### src/rtl/alu_sequencer.sv
`default_nettype none
// ============================================================================
// Module   : alu_acc16 / alu_sequencer
// Purpose  : 16-bit accumulator ALU plus a program-driven controller.
//            The sequencer buffers (opcode, operand) instructions in a FIFO,
//            resets and seeds the ALU, issues one instruction every two
//            cycles and stops on completion or on the first ALU error.
// Ports    : clk, rst                    - clock, sync active-high reset
//            in_valid/in_ready/in_op/in_b - instruction write handshake
//            start, a_init                - program launch, seed operand
//            busy, done                   - run status, end-of-program pulse
//            err, err_index               - abort flag, faulting index
//            result                       - accumulator at program end
// Revision : 1.0 - initial release
// ============================================================================

// ----------------------------------------------------------------------------
// alu_acc16: accumulator ALU. The first operation after reset takes A from the
// a input; every later operation takes A from the accumulator. en=0 holds all
// state. status is set when the operation lost information (carry out of ADD,
// borrow from SUB, bits above 16 from MULT/SHIFTL).
// ----------------------------------------------------------------------------
module alu_acc16 (
  input  logic        clk,
  input  logic        rst,
  input  logic        en,
  input  logic [2:0]  op,
  input  logic [15:0] a,
  input  logic [15:0] b,
  output logic [15:0] acc,
  output logic        status
);
  localparam logic [2:0] OP_ADD    = 3'd0;
  localparam logic [2:0] OP_SUB    = 3'd1;
  localparam logic [2:0] OP_MULT   = 3'd2;
  localparam logic [2:0] OP_SHIFTL = 3'd3;
  localparam logic [2:0] OP_AND    = 3'd4;
  localparam logic [2:0] OP_OR     = 3'd5;
  localparam logic [2:0] OP_XOR    = 3'd6;
  localparam logic [2:0] OP_NOT    = 3'd7;

  logic        first;
  logic [15:0] opa;
  logic [31:0] wide;
  logic        ovf;

  assign opa = first ? a : acc;

  always_comb begin
    wide = 32'd0;
    ovf  = 1'b0;
    case (op)
      OP_ADD: begin
        wide = 32'(opa) + 32'(b);
        ovf  = |wide[31:16];
      end
      OP_SUB: begin
        wide = 32'(opa) - 32'(b);
        ovf  = (b > opa);
      end
      OP_MULT: begin
        wide = 32'(opa) * 32'(b);
        ovf  = |wide[31:16];
      end
      OP_SHIFTL: begin
        wide = 32'(opa) << b[3:0];
        ovf  = |wide[31:16];
      end
      OP_AND:  wide = {16'h0000, opa & b};
      OP_OR:   wide = {16'h0000, opa | b};
      OP_XOR:  wide = {16'h0000, opa ^ b};
      OP_NOT:  wide = {16'h0000, ~opa};
      default: wide = 32'd0;
    endcase
  end

  always_ff @(posedge clk) begin
    if (rst) begin
      acc    <= 16'h0000;
      first  <= 1'b1;
      status <= 1'b0;
    end else if (en) begin
      acc    <= wide[15:0];
      status <= ovf;
      first  <= 1'b0;
    end
  end
endmodule

// ----------------------------------------------------------------------------
// alu_sequencer: top level controller.
// ----------------------------------------------------------------------------
module alu_sequencer #(
  parameter int DEPTH = 8,
  parameter int IW    = $clog2(DEPTH)
) (
  input  logic          clk,
  input  logic          rst,
  input  logic          in_valid,
  output logic          in_ready,
  input  logic [2:0]    in_op,
  input  logic [15:0]   in_b,
  input  logic          start,
  input  logic [15:0]   a_init,
  output logic          busy,
  output logic          done,
  output logic          err,
  output logic [IW-1:0] err_index,
  output logic [15:0]   result
);
  typedef enum logic [2:0] {
    S_IDLE  = 3'd0,
    S_LOAD  = 3'd1,
    S_ISSUE = 3'd2,
    S_CHECK = 3'd3,
    S_DONE  = 3'd4
  } state_t;

  localparam logic [IW:0]   COUNT_FULL = (IW+1)'(DEPTH);
  localparam logic [IW:0]   COUNT_ONE  = (IW+1)'(1);
  localparam logic [IW-1:0] PTR_ONE    = IW'(1);

  state_t          state;
  logic [18:0]     mem [DEPTH];
  logic [IW-1:0]   wr_ptr;
  logic [IW-1:0]   rd_ptr;
  logic [IW:0]     count;
  logic [IW-1:0]   index;
  logic [15:0]     a_lat;

  logic            wr_en;
  logic            start_ok;
  logic            alu_rst;
  logic            alu_en;
  logic [15:0]     alu_acc;
  logic            alu_status;

  assign in_ready = (state == S_IDLE) && (count < COUNT_FULL);
  assign wr_en    = in_valid && in_ready;
  // Pre-edge count: an entry written in the same cycle does not make an
  // empty buffer startable.
  assign start_ok = (state == S_IDLE) && start && (count != '0);

  // The ALU is re-seeded for every program by holding it in reset in LOAD;
  // outside ISSUE it is disabled so its accumulator and status hold.
  assign alu_rst = rst || (state == S_LOAD);
  assign alu_en  = (state == S_ISSUE);

  alu_acc16 u_alu (
    .clk    (clk),
    .rst    (alu_rst),
    .en     (alu_en),
    .op     (mem[rd_ptr][18:16]),
    .a      (a_lat),
    .b      (mem[rd_ptr][15:0]),
    .acc    (alu_acc),
    .status (alu_status)
  );

  // Buffer storage carries no reset; validity is tracked by count.
  always_ff @(posedge clk) begin
    if (wr_en) begin
      mem[wr_ptr] <= {in_op, in_b};
    end
  end

  always_ff @(posedge clk) begin
    if (rst) begin
      state     <= S_IDLE;
      wr_ptr    <= '0;
      rd_ptr    <= '0;
      count     <= '0;
      index     <= '0;
      a_lat     <= 16'h0000;
      busy      <= 1'b0;
      done      <= 1'b0;
      err       <= 1'b0;
      err_index <= '0;
      result    <= 16'h0000;
    end else begin
      done <= 1'b0;
      case (state)
        S_IDLE: begin
          if (wr_en) begin
            wr_ptr <= wr_ptr + PTR_ONE;
            count  <= count + COUNT_ONE;
          end
          if (start_ok) begin
            a_lat     <= a_init;
            err       <= 1'b0;
            err_index <= '0;
            busy      <= 1'b1;
            state     <= S_LOAD;
          end
        end
        S_LOAD: begin
          index <= '0;
          state <= S_ISSUE;
        end
        S_ISSUE: begin
          rd_ptr <= rd_ptr + PTR_ONE;
          count  <= count - COUNT_ONE;
          state  <= S_CHECK;
        end
        S_CHECK: begin
          if (alu_status) begin
            // Abort: the rest of the program is discarded.
            err       <= 1'b1;
            err_index <= index;
            count     <= '0;
            wr_ptr    <= '0;
            rd_ptr    <= '0;
            result    <= alu_acc;
            done      <= 1'b1;
            state     <= S_DONE;
          end else if (count == '0) begin
            result <= alu_acc;
            done   <= 1'b1;
            state  <= S_DONE;
          end else begin
            index <= index + PTR_ONE;
            state <= S_ISSUE;
          end
        end
        S_DONE: begin
          busy  <= 1'b0;
          state <= S_IDLE;
        end
        default: begin
          busy  <= 1'b0;
          state <= S_IDLE;
        end
      endcase
    end
  end
endmodule
`default_nettype wire

### config.mk
export PLATFORM = asap7
export DESIGN_NAME = alu_sequencer
export DESIGN_NICKNAME = d
export VERILOG_FILES = /design/src/rtl/alu_sequencer.sv
export SDC_FILE = /design/constraint.sdc
export NUM_CORES = 1
export LEC_CHECK = 0
export BUFFER_PORTS_ARGS = -buffer_cell BUFx2_ASAP7_75t_R
export CELL_PAD_IN_SITES_DETAIL_PLACEMENT = 1
export CELL_PAD_IN_SITES_GLOBAL_PLACEMENT = 2
export CORE_UTILIZATION = 42
export CORNER = TC
export CTS_CLUSTER_DIAMETER = 40
export DETAILED_ROUTE_END_ITERATION = 16
export PLACE_DENSITY_LB_ADDON = 0.25
export SYNTH_ARGS = -nofsm -noshare
export SYNTH_HDL_FRONTEND = slang
export SYNTH_SLANG_ARGS = --single-unit
export TNS_END_PERCENT = 5
### constraint.sdc
# times in ps, capacitances in fF
create_clock -name clk -period 1310 [get_ports clk]
set_input_delay 65.5 -clock clk [delete_from_list [all_inputs] [get_ports clk]]
set_output_delay 65.5 -clock clk [all_outputs]
set_load 1 [all_outputs]
# Word level (Yosys, flattened, before mapping)
# Memory sizes are Yosys's and may differ from the RTL's. A register that Yosys moved wholly into a read port is not among the register bits.
# Cells that the tools add are included.
[totals]
ff_bits = 72
ram_bits = 152
in_bits = 39
elab_cells = 107
mem_count = 1
[memory_table]
columns = ["name", "words", "word_bits", "rd", "rd_ports_with_merged_regs", "write_ports", "line_no", "text"]
rows = [
  ["mem", 8, 19, 1, 1, 1, "124", "logic [18:0] mem [DEPTH];"],
]
[op_classes]
add_sub_neg = 7
multipliers = 1
magnitude_cmp = 2
n_eq_ne = 15
shifts = 1
n_mux = 33
bitwise_logic = 6
reduce_logical = 27
[op_table]
columns = ["cell", "n"]
rows = [
  ["16-bit one-hot mux with 8 select lines", 1],
  ["16-bit two-way mux", 3],
  ["16-bit OR reduction", 3],
  ["3-bit two-way mux", 11],
  ["16-bit by 16-bit multiplier with 32-bit output", 1],
  ["16-bit by 4-bit << shifter with 32-bit output", 1],
  ["3-bit one-hot mux with 2 select lines", 4],
  ["16-bit by 16-bit adder with 17-bit output", 1],
  ["16-bit AND", 1],
  ["16-bit greater-than comparator", 1],
  ["16-bit NOT", 1],
  ["16-bit OR", 1],
  ["16-bit subtractor", 1],
  ["16-bit bitwise XOR", 1],
  ["3-bit by 2-bit equality test with 1-bit output, second input constant", 4],
  ["3-bit equality test, second input constant", 4],
  ["3-bit one-hot mux with 4 select lines", 1],
  ["4-bit one-hot mux with 3 select lines", 1],
  ["3-bit AND reduction", 4],
  ["3-bit by 1-bit adder with 3-bit output, second input constant", 3],
  ["4-bit two-way mux", 2],
  ["2-bit inequality test, second input constant", 4],
  ["2-bit AND reduction", 4],
  ["2-bit nonzero test", 4],
  ["other kinds (17)", 30],
]

# Depth between registers and ports, before layout
# Gate-level depths: netlist (run 1).
[depth]
ltp_word = 5
depth_mapped = 36
ltp_nobuf = 31

# Modules after synthesis
# Synthesis (run 1) repeated with hierarchy kept, for this count alone.
[unflattened]
cells_unflattened = 2840
hier_area_um2 = 329.377
[modules_own_cells]
columns = ["module", "n_inst", "cells_each", "area_per_inst_um2"]
rows = [
  ["alu_acc16", 1, 1757, 190.663],
  ["alu_sequencer", 1, 1083, 138.714],
]

# Worst setup path after synthesis (run 1)
# Ideal clock, no wire load.
[synth_timing]
path_type = "register to register"
startpoint = "register with a tool-made name"
endpoint = "register u_alu.status"
t_arrival_ps = 1158.3
required_time_ps = 1303.8
slack_ps = 145.5
path_stages_with_launch = 37
n_path_buf = 7
path_cell_list = "DFFHQNx1 -> BUFx12f -> BUFx12f -> BUFx3 -> BUFx3 -> NAND2x1 -> OA211x2 -> OR3x1 -> NAND2x1 -> INVx1 -> BUFx2 -> BUFx2 -> BUFx2 -> NAND2x1 -> FAx1 -> FAx1 -> INVx1 -> FAx1 -> INVx1 -> FAx1 -> INVx1 -> FAx1 -> INVx1 -> FAx1 -> XOR2x2 -> INVx1 -> OR3x1 -> OAI21x1 -> AO21x1 -> XNOR2x2 -> OR5x1 -> INVx1 -> AND4x1 -> AND5x1 -> AND5x2 -> AOI21x1 -> OA31x2"
[synth_rtl]
columns = ["element", "line_no", "text"]
rows = [
  ["end signal, assigned", "84", "status <= ovf;"],
  ["end, declared", "31", "output logic status"],
]

==> flow_metrics.tcl, run 1 <==
set metrics [dict create \
    worstPathArrival_ps 1330 \
    ys_warn_count 1 \
    status "complete, no violations" \
    drive_above_1_share_pct 27.07 \
    start_util_pct 42.37 \
    wl_per_cell_um 2.899 \
    n_fill_cell 4952 \
    min-delay-start "in_b[11]" \
    fin_nets 2911 \
    postRouteAntennaNets 0 \
    drv_cap 0 \
    finalHoldViolCount 0 \
    grt_pass1_vias 21730 \
    slew-limit-headroom_pct 14.89 \
    setup.worst_path.end_class "register" \
    synth_comb_area_leader "simple AND/OR/NAND/NOR gates" \
    port_buffers 61 \
    cpPeakStageDelay_ps 102 \
    gp_congestion 0.6176 \
    crit_buf_inv 7 \
    tns_ps 0 \
    hold_depth 2 \
    rows 101 \
    drt_wl_total_um 8520 \
    first_pass_iters 4 \
    synth_top_area_cell "DFFHQNx1" \
    root_buffer "BUFx8" \
    clock_skew_ps 10.05 \
    tightest_slew_ps 272.4 \
    crit_type "reg -> reg" \
    cts_resized 0 \
    synth_flop_cell "DFFHQNx1" \
    seqCellArea_um2 66.22 \
    htree_levels 1 \
    die_w_um 29.44 \
    grt_pass1_wl_um 12700 \
    min_to "mem[6][11]" \
    synth_top_area_share_pct 20.93 \
    required_ps 1387 \
    drt_iter0_markers 709 \
    ys_types 45 \
    r2r_slack_ps 58 \
    netlist_area_um2 316.3 \
    vias 23280 \
    hpwl_um 6464 \
    setup_viol 0 \
    tritoncts "done" \
    start_kind "register" \
    min_period_ps 1252 \
    grt_overflow 0 \
    area_growth_pct 2.415 \
    cts.sinks 227 \
    coreArea_um2 746.6 \
    layout_commonest_cell "INVx1" \
    multi_input_area_um2 217.1 \
    max_freq_ghz 0.7985 \
    min_period_over_period_pct 95.60 \
    grt_use_total_pct 11.68 \
    cts_buffers 15 \
    insertion_delay_ps 89 \
    ys_ff_latch 227 \
    rsz0062_at_grt "false" \
    synth_compound_area_share_pct 20.02 \
    diodes 0 \
    cp_top_family "simple AND/OR/NAND/NOR gates" \
    viasPerCell 7.922 \
    worstHoldPathType "in -> reg" \
    path_depth 28 \
    worst-path-max-fanout 95 \
    layout_common_cells "INVx1, NAND2x1, AO21x1, DFFHQNx1, NOR2x1" \
    drc 0 \
    crit_slowest_cell "DFFHQNx3" \
    die_y_um 29.44 \
    async_flop_share_pct 0 \
    final_max_slew_viol_count 0 \
    syn-num-nets 2971 \
    grt_max_degree 96 \
    avgSynthCellArea_um2 0.1156 \
    ios 62 \
    dieArea_um2 866.8 \
    r2r-end "u_alu.status" \
    synth_xor_area_share_pct 8.223 \
    synth.yosys.seq_area_share_pct 20.93 \
    synthAdderAreaFrac_pct 14.78 \
    synth_cells 2737 \
    r2r_cells 28 \
    synthSimpleGateAreaFrac_pct 25.59 \
    ys_top_cells_by_area "DFFHQNx1, FAx1, NAND2x1" \
    clk_pin_slew_worst_paths_ps 19 \
    cts_buffer_depth 3 \
]
per-stage QoR:
step | worst slack (ps) | area, um2 | util [%] | hold WS [ps] | cells
2_1_floorplan | 145.5 | 316.3 | - | 61.02 | 2737
3_3_place_gp | 48.41 | 317.0 | 42.46 | 64.92 | 2904
3_5_place_dp | 24.67 | 317.0 | 42.46 | 64.48 | 2904
4_1_cts | 18.78 | 323.1 | 43.27 | 1.284 | 2931
5_1_grt | 17.99 | 323.9 | 43.39 | 3.474 | 2939
6_report | 57.67 | 323.9 | 43.39 | 8.440 | 2939
worst max path at each step:
| stage | startpoint | end | slack [ps] |
|---|---|---|---|
| finish | register | u_alu.status | 58 |
| global route | register | u_alu.status | 18 |
| CTS | register | u_alu.status | 19 |
| detailed placement | register | u_alu.status | 25 |
| global placement | register | u_alu.status | 48 |
| floorplan | register | u_alu.status | 145 |
Yosys cell counts, types with 30 or more instances:
cell and count:
NOR2x1 206, DFFHQNx1 227, OR2x2 30, INVx1 431
OR3x1 75, OA211x2 137, AND2x2 119, FAx1 195
NAND2x1 249, OA21x2 66, AND3x1 193, AO21x1 241
MAJx2 53, BUFx2 158, XNOR2x2 114, XOR2x2 46
kinds of logic after synthesis:
kind of cell,Yosys count
adder cells (fa/ha/maj),248
buffers and inverters,612
flip-flops,227
XOR/XNOR,162
AND/OR/NAND/NOR,909
AO/OA/AOI/OAI,579
worst reg2reg max path: cells and delay by family (launching register included):
kind	cells	stage delay, ps
AOI/OAI and AO/OA	5	157
DFF	1	102
xor gates and xnor gates	2	92
buffers and inverters	7	171
adders and majority gates	6	358
and+or+nand+nor	8	362
cell type report:
type | instances | share of cell area [%]
Clock inverter | 3 | 0.1935
Clock buffer | 23 | 1.652
Sequential cell | 227 | 20.44
Tap cell | 253 | 2.277
Inverter | 434 | 5.874
Timing Repair Buffer | 101 | 2.556
Multi-Input combinational cell | 1898 | 67.00
registers in the layout, summed over array words and instances (netlist names), 3 cells and up, named ones only:
name       cells
a_lat         16
count          4
err_index      3
index          3
mem          152
rd_ptr         3
result        16
state          3
u_alu.acc     16
wr_ptr         3
metal layers:
metal / up-vias / wire [um] / GRT usage (%)
M1: 8348 / - / -
M2: 13610 / 3349 / 27.78
M3: 1193 / 4342 / 25.02
M4: 124 / 682 / 2.190
M5: 2 / 139 / 1.380
M6: 2 / 0 / 0
M7: - / 5 / 0.06452
timing repair:
action / CTS / global route
setup buffers: 0 / 7
setup endpoints to repair: 0 / 1
endpoints found under the hold margin: 1 / 0
hold buffers: 1 / 0
Power of run 1 is left out: the tool's default activity adds up to more than one toggle a clock period on the data nets, which glitch-free logic cannot reach.
==> inputs of run 2 (changes only) <==
--- a/config.mk
+++ b/config.mk
@@ -11,5 +11,5 @@
 export CORE_UTILIZATION = 42
 export CORNER = TC
-export CTS_CLUSTER_DIAMETER = 40
+export CTS_CLUSTER_DIAMETER = 20
 export DETAILED_ROUTE_END_ITERATION = 16
 export PLACE_DENSITY_LB_ADDON = 0.25
==> constraint.sdc (replaced) <==
# times in ps, capacitances in fF
create_clock -name clk -period 1310 [get_ports clk]
set_input_delay 131 -clock clk [delete_from_list [all_inputs] [get_ports clk]]
set_output_delay 131 -clock clk [all_outputs]
set_load 1 [all_outputs]
==> run 2 against run 1 <==
  * Fmax hardly changed
  * Wire length is 0.20% lower
  * First-iteration DRC count is 5.2% lower
  * Worst hold slack better by 56 ps
  * Largest cell class unchanged
  * Die area stayed put
  * Global-route usage hardly changed
  * Cell area hardly changed
==> flow_metrics.tcl, run 2 (same netlist as run 1, synthesis figures left out) <==
set metrics [dict create \
    rows 101 \
    required_ps 1387 \
    largest_register_ffs 152 \
    worst-path-max-fanout 27 \
    regMostFlops "mem" \
    drt_wl_total_um 8503 \
    max_freq_ghz 0.7983 \
    drc 0 \
    dpl_cell_area_um2 317.0 \
    hpwl_um 6464 \
    start_kind "register" \
    insertion_delay_ps 89 \
    finalHoldViolCount 0 \
    root_buffer "BUFx8" \
    tritoncts "done" \
    slew-limit-headroom_pct 14.95 \
    tightest_slew_ps 272.1 \
    first_pass_iters 4 \
    drive_above_1_share_pct 27.04 \
    drt_iter0_markers 672 \
    holdWs_ps 63.98 \
    crit_type "reg -> reg" \
    cts_buffer_depth 3 \
    worstPathArrival_ps 1330 \
    htree_levels 1 \
    start_util_pct 42.37 \
    port_buffers 61 \
    cts.sinks 227 \
    layout_commonest_cell "INVx1" \
    ios 62 \
    worstHoldPathType "reg -> reg" \
    min_period_ps 1253 \
    cts_buffers 15 \
    tns_ps 0 \
    die_y_um 29.44 \
    wl_per_cell_um 2.894 \
    status "complete, no violations" \
    setup_viol 0 \
    clk_pin_slew_worst_paths_ps 19 \
    final_max_slew_viol_count 0 \
    postRouteAntennaNets 0 \
    vias 23180 \
    layout_common_cells "INVx1, NAND2x1, AO21x1, DFFHQNx1, NOR2x1" \
    coreArea_um2 746.6 \
    area_growth_pct 2.392 \
    die_w_um 29.44 \
    gp_congestion 0.6176 \
    grt_pass1_vias 21730 \
    cts_hold_buf 0 \
    min_period_over_period_pct 95.62 \
    grt_use_total_pct 11.68 \
    rsz0062_at_grt "false" \
    drv_cap 0 \
    final_util_pct 43.38 \
    grt_pass1_wl_um 12690 \
    viasPerCell 7.888 \
    fin_nets 2910 \
    diodes 0 \
    clock_skew_ps 9.280 \
    grt_max_degree 96 \
    grt_overflow 0 \
    final_area_um2 323.9 \
    setup.worst_path.end_class "register" \
    dieArea_um2 866.8 \
]
==> run 2: cell types whose count changed in the layout (fill, tap and decap cells not counted) <==
cell and delta:
BUFx2 -1
==> run 2: metrics by stage <==
stage | cells | setup slack (ps)
2_1_floorplan | 2737 | 145.5
3_3_place_gp | 2904 | 48.41
3_5_place_dp | 2904 | 24.67
4_1_cts | 2930 | 18.78
5_1_grt | 2938 | 17.99
6_report | 2938 | 57.36
==> run 2: cell type report <==
type                       count  area [um2]
clock buffer                  23       5.351
clock inverter                 3      0.6269
fill                        4949       422.7
inverter                     434       19.03
multi-input combinational   1898       217.1
sequential                   227       66.22
tap                          253       7.377
timing repair buffer         100       8.209
==> run 2: worst paths after layout <==
kind	startpoint	to	slack (ps)	cells after the start
setup / recovery	register	u_alu.status	57	27
hold / removal	u_alu.acc[11]	u_alu.acc[11]	64	1
setup reg to reg	register	u_alu.status	57	27
hold reg to reg	u_alu.acc[11]	u_alu.acc[11]	64	1
==> run 2: critical path, stage by stage, from the launching register on <==
cell,delay (ps)
DFFHQNx3,102
OA211x2,48
OR3x1,58
NAND2x1,80
INVx1,60
BUFx3,58
NAND2x1,33
FAx1,74
FAx1,74
OR3x1,36
INVx1,20
FAx1,72
XOR2x2,48
FAx1,55
BUFx3,27
OA222x2,34
OA21x2,24
OA31x2,28
OA21x2,26
OA21x2,26
XNOR2x2,35
OR5x1,44
INVx1,10
AND4x1,31
AND5x1,44
AND5x2,38
AOI21x1,11
OA31x2,27
==> run 2: metal layers <==
| layer | share of wire, % | wire [um] | vias to the layer above | track usage [%] |
|---|---|---|---|---|
| M2 | 39 | 3345 | 13470 | 27.78 |
| M1 | - | - | 8346 | - |
| M4 | 8.0 | 678 | 133 | 2.194 |
| M5 | 1.7 | 143 | 6 | 1.371 |
| M3 | 51 | 4327 | 1212 | 25.01 |
| M6 | 0.012 | 1 | 4 | 0 |
| M7 | 0.094 | 8 | - | 0.06452 |
==> run 2: timing repair <==
item | 4_1_cts | 5_1_grt
endpoints found under the setup margin | 0 | 1
endpoints found under the hold margin | 0 | 0
setup buffers | 0 | 7
resized for setup | 0 | 0
Power of run 2 is left out for the same reason.
==> inputs of run 3 (changes only) <==
MAX_ROUTING_LAYER = M5   (was unset)
==> run 3 against run 2 <==
  * Count of clock-buffer cells in the layout is 1 lower
  * Global-route usage grew 3.5 points
  * Flip-flop and latch count did not move
  * Setup slack got worse by 0.19 ps
  * Core utilization decreased by 0.057 points
  * Fmax about the same
  * Wire length is essentially flat
  * Clock skew rose by 0.54 ps
  * Non-clock buffer count down 6
==> flow_metrics.tcl, run 3 (same netlist as run 1, synthesis figures left out) <==
set metrics [dict create \
    worst-path-max-fanout 95 \
    drt_wl_total_um 8505 \
    hold_depth 1 \
    seqCellArea_um2 66.22 \
    setup.worst_path.end_class "register" \
    slew-limit-headroom_pct 16.39 \
    layout_commonest_cell "INVx1" \
    final_max_slew_viol_count 0 \
    min_period_ps 1253 \
    fin_nets 2904 \
    drt_iter0_markers 623 \
    r2r_cells 27 \
    grt_overflow 0 \
    grt_pass1_wl_um 12700 \
    n_fill_cell 4927 \
    worstHoldPathType "reg -> reg" \
    final_util_pct 43.32 \
    regMostFlops "mem" \
    top_layer "M5" \
    finalHoldViolCount 0 \
    dp_cells 2904 \
    cts_buffer_depth 3 \
    crit_type "reg -> reg" \
    start_util_pct 42.37 \
    grt_use_total_pct 15.22 \
    crit_path_frequent_cell "FAx1" \
    largest_register_ffs 152 \
    max_freq_ghz 0.7982 \
    die_w_um 29.44 \
    setup_viol 0 \
    finalNonFillerCells 2931 \
    cts.sinks 227 \
    wl_per_cell_um 2.902 \
    coreArea_um2 746.6 \
    port_buffers 61 \
    grt_max_degree 96 \
    multi_input_area_um2 217.1 \
    cpPeakStageDelay_ps 106 \
    dp_slack_ps 28.70 \
    gp_congestion 0.6752 \
    hpwl_um 6454 \
    min_period_over_period_pct 95.64 \
    postRouteAntennaNets 0 \
    cp_top_family "adder cells" \
    diodes 0 \
    drt-m2-wl_um 3399 \
    root_buffer "BUFx8" \
    status "complete, no violations" \
    rows 101 \
    first_pass_iters 4 \
    cts_buffers 15 \
    cts_hold_buf 0 \
    tritoncts "done" \
    start_kind "register" \
    tns_ps 0 \
    grt_pass1_vias 21690 \
    clock_skew_ps 9.820 \
    insertion_delay_ps 89 \
    route.m3.wl_um 4338 \
    viasPerCell 7.926 \
    tightest_slew_ps 267.6 \
    area_growth_pct 2.259 \
    vias 23230 \
    dieArea_um2 866.8 \
    htree_levels 1 \
    worstPathArrival_ps 1327 \
    routed-wl-m4_um 630 \
    ios 62 \
    drc 0 \
    drive_above_1_share_pct 26.89 \
    layout_common_cells "INVx1, NAND2x1, AO21x1, DFFHQNx1, NOR2x1" \
    rsz0062_at_grt "false" \
    crit_slowest_cell "FAx1" \
    drv_cap 0 \
    clk_pin_slew_worst_paths_ps 17 \
    crit_buf_inv 5 \
    die_y_um 29.44 \
    fin_ws_ps 57.17 \
    required_ps 1384 \
    path_depth 27 \
]
run 3: cell types whose count changed in the layout (fill, tap and decap cells not counted), sizes merged:
cell / change
INV: -1
BUF: -7
CKINVDC: +1
run 3: path summary, 6_finish.rpt:
kind,start,endpoint,slack [ps]
setup / recovery,register,u_alu.status,57
hold / removal,u_alu.acc[11],u_alu.acc[11],64
setup reg to reg,register,u_alu.status,57
hold reg to reg,u_alu.acc[11],u_alu.acc[11],64
run 3: metal layers:
metal | GRT usage [%] | up-vias
M1 | - | 8330
M2 | 27.89 | 13650
M3 | 25.15 | 1137
M4 | 1.936 | 116
M5 | 1.376 | 0
M6 | - | 0
M7 | - | -
run 3: repair_timing:
action,4_1_cts,5_1_grt
hold endpoints to repair,0,0
setup buffers,0,1
endpoints found under the setup margin,0,1
resized for setup,0,1
run 3: final cells by class:
type	count	area share (%)
tap	253	2.281
multi-input combinational	1898	67.12
clock inverter	3	0.2434
clock buffer	22	1.618
timing repair buffer	94	2.376
inverter	434	5.883
sequential	227	20.47
run 3: worst register-to-register path, delay by kind of cell, from the launching register on:
family                   cells  stage delay (ps)
AND/OR/NAND/NOR              6              239
XOR/XNOR                     1               59
buffers and inverters        5              139
AO/OA/AOI/OAI                9              314
adder cells (fa/ha/maj)      6              386
flip-flops                   1              101
run 3: per-stage QoR:
| step | hold WS [ps] | area [um2] |
|---|---|---|
| 6_report | 63.92 | 323.4 |
| 5_1_grt | 65.85 | 323.4 |
| 4_1_cts | 62.63 | 323.0 |
| 3_5_place_dp | 64.31 | 317.0 |
| 3_3_place_gp | 64.94 | 317.0 |
| 2_1_floorplan | 61.02 | 316.3 |
Power of run 3 is left out for the same reason.
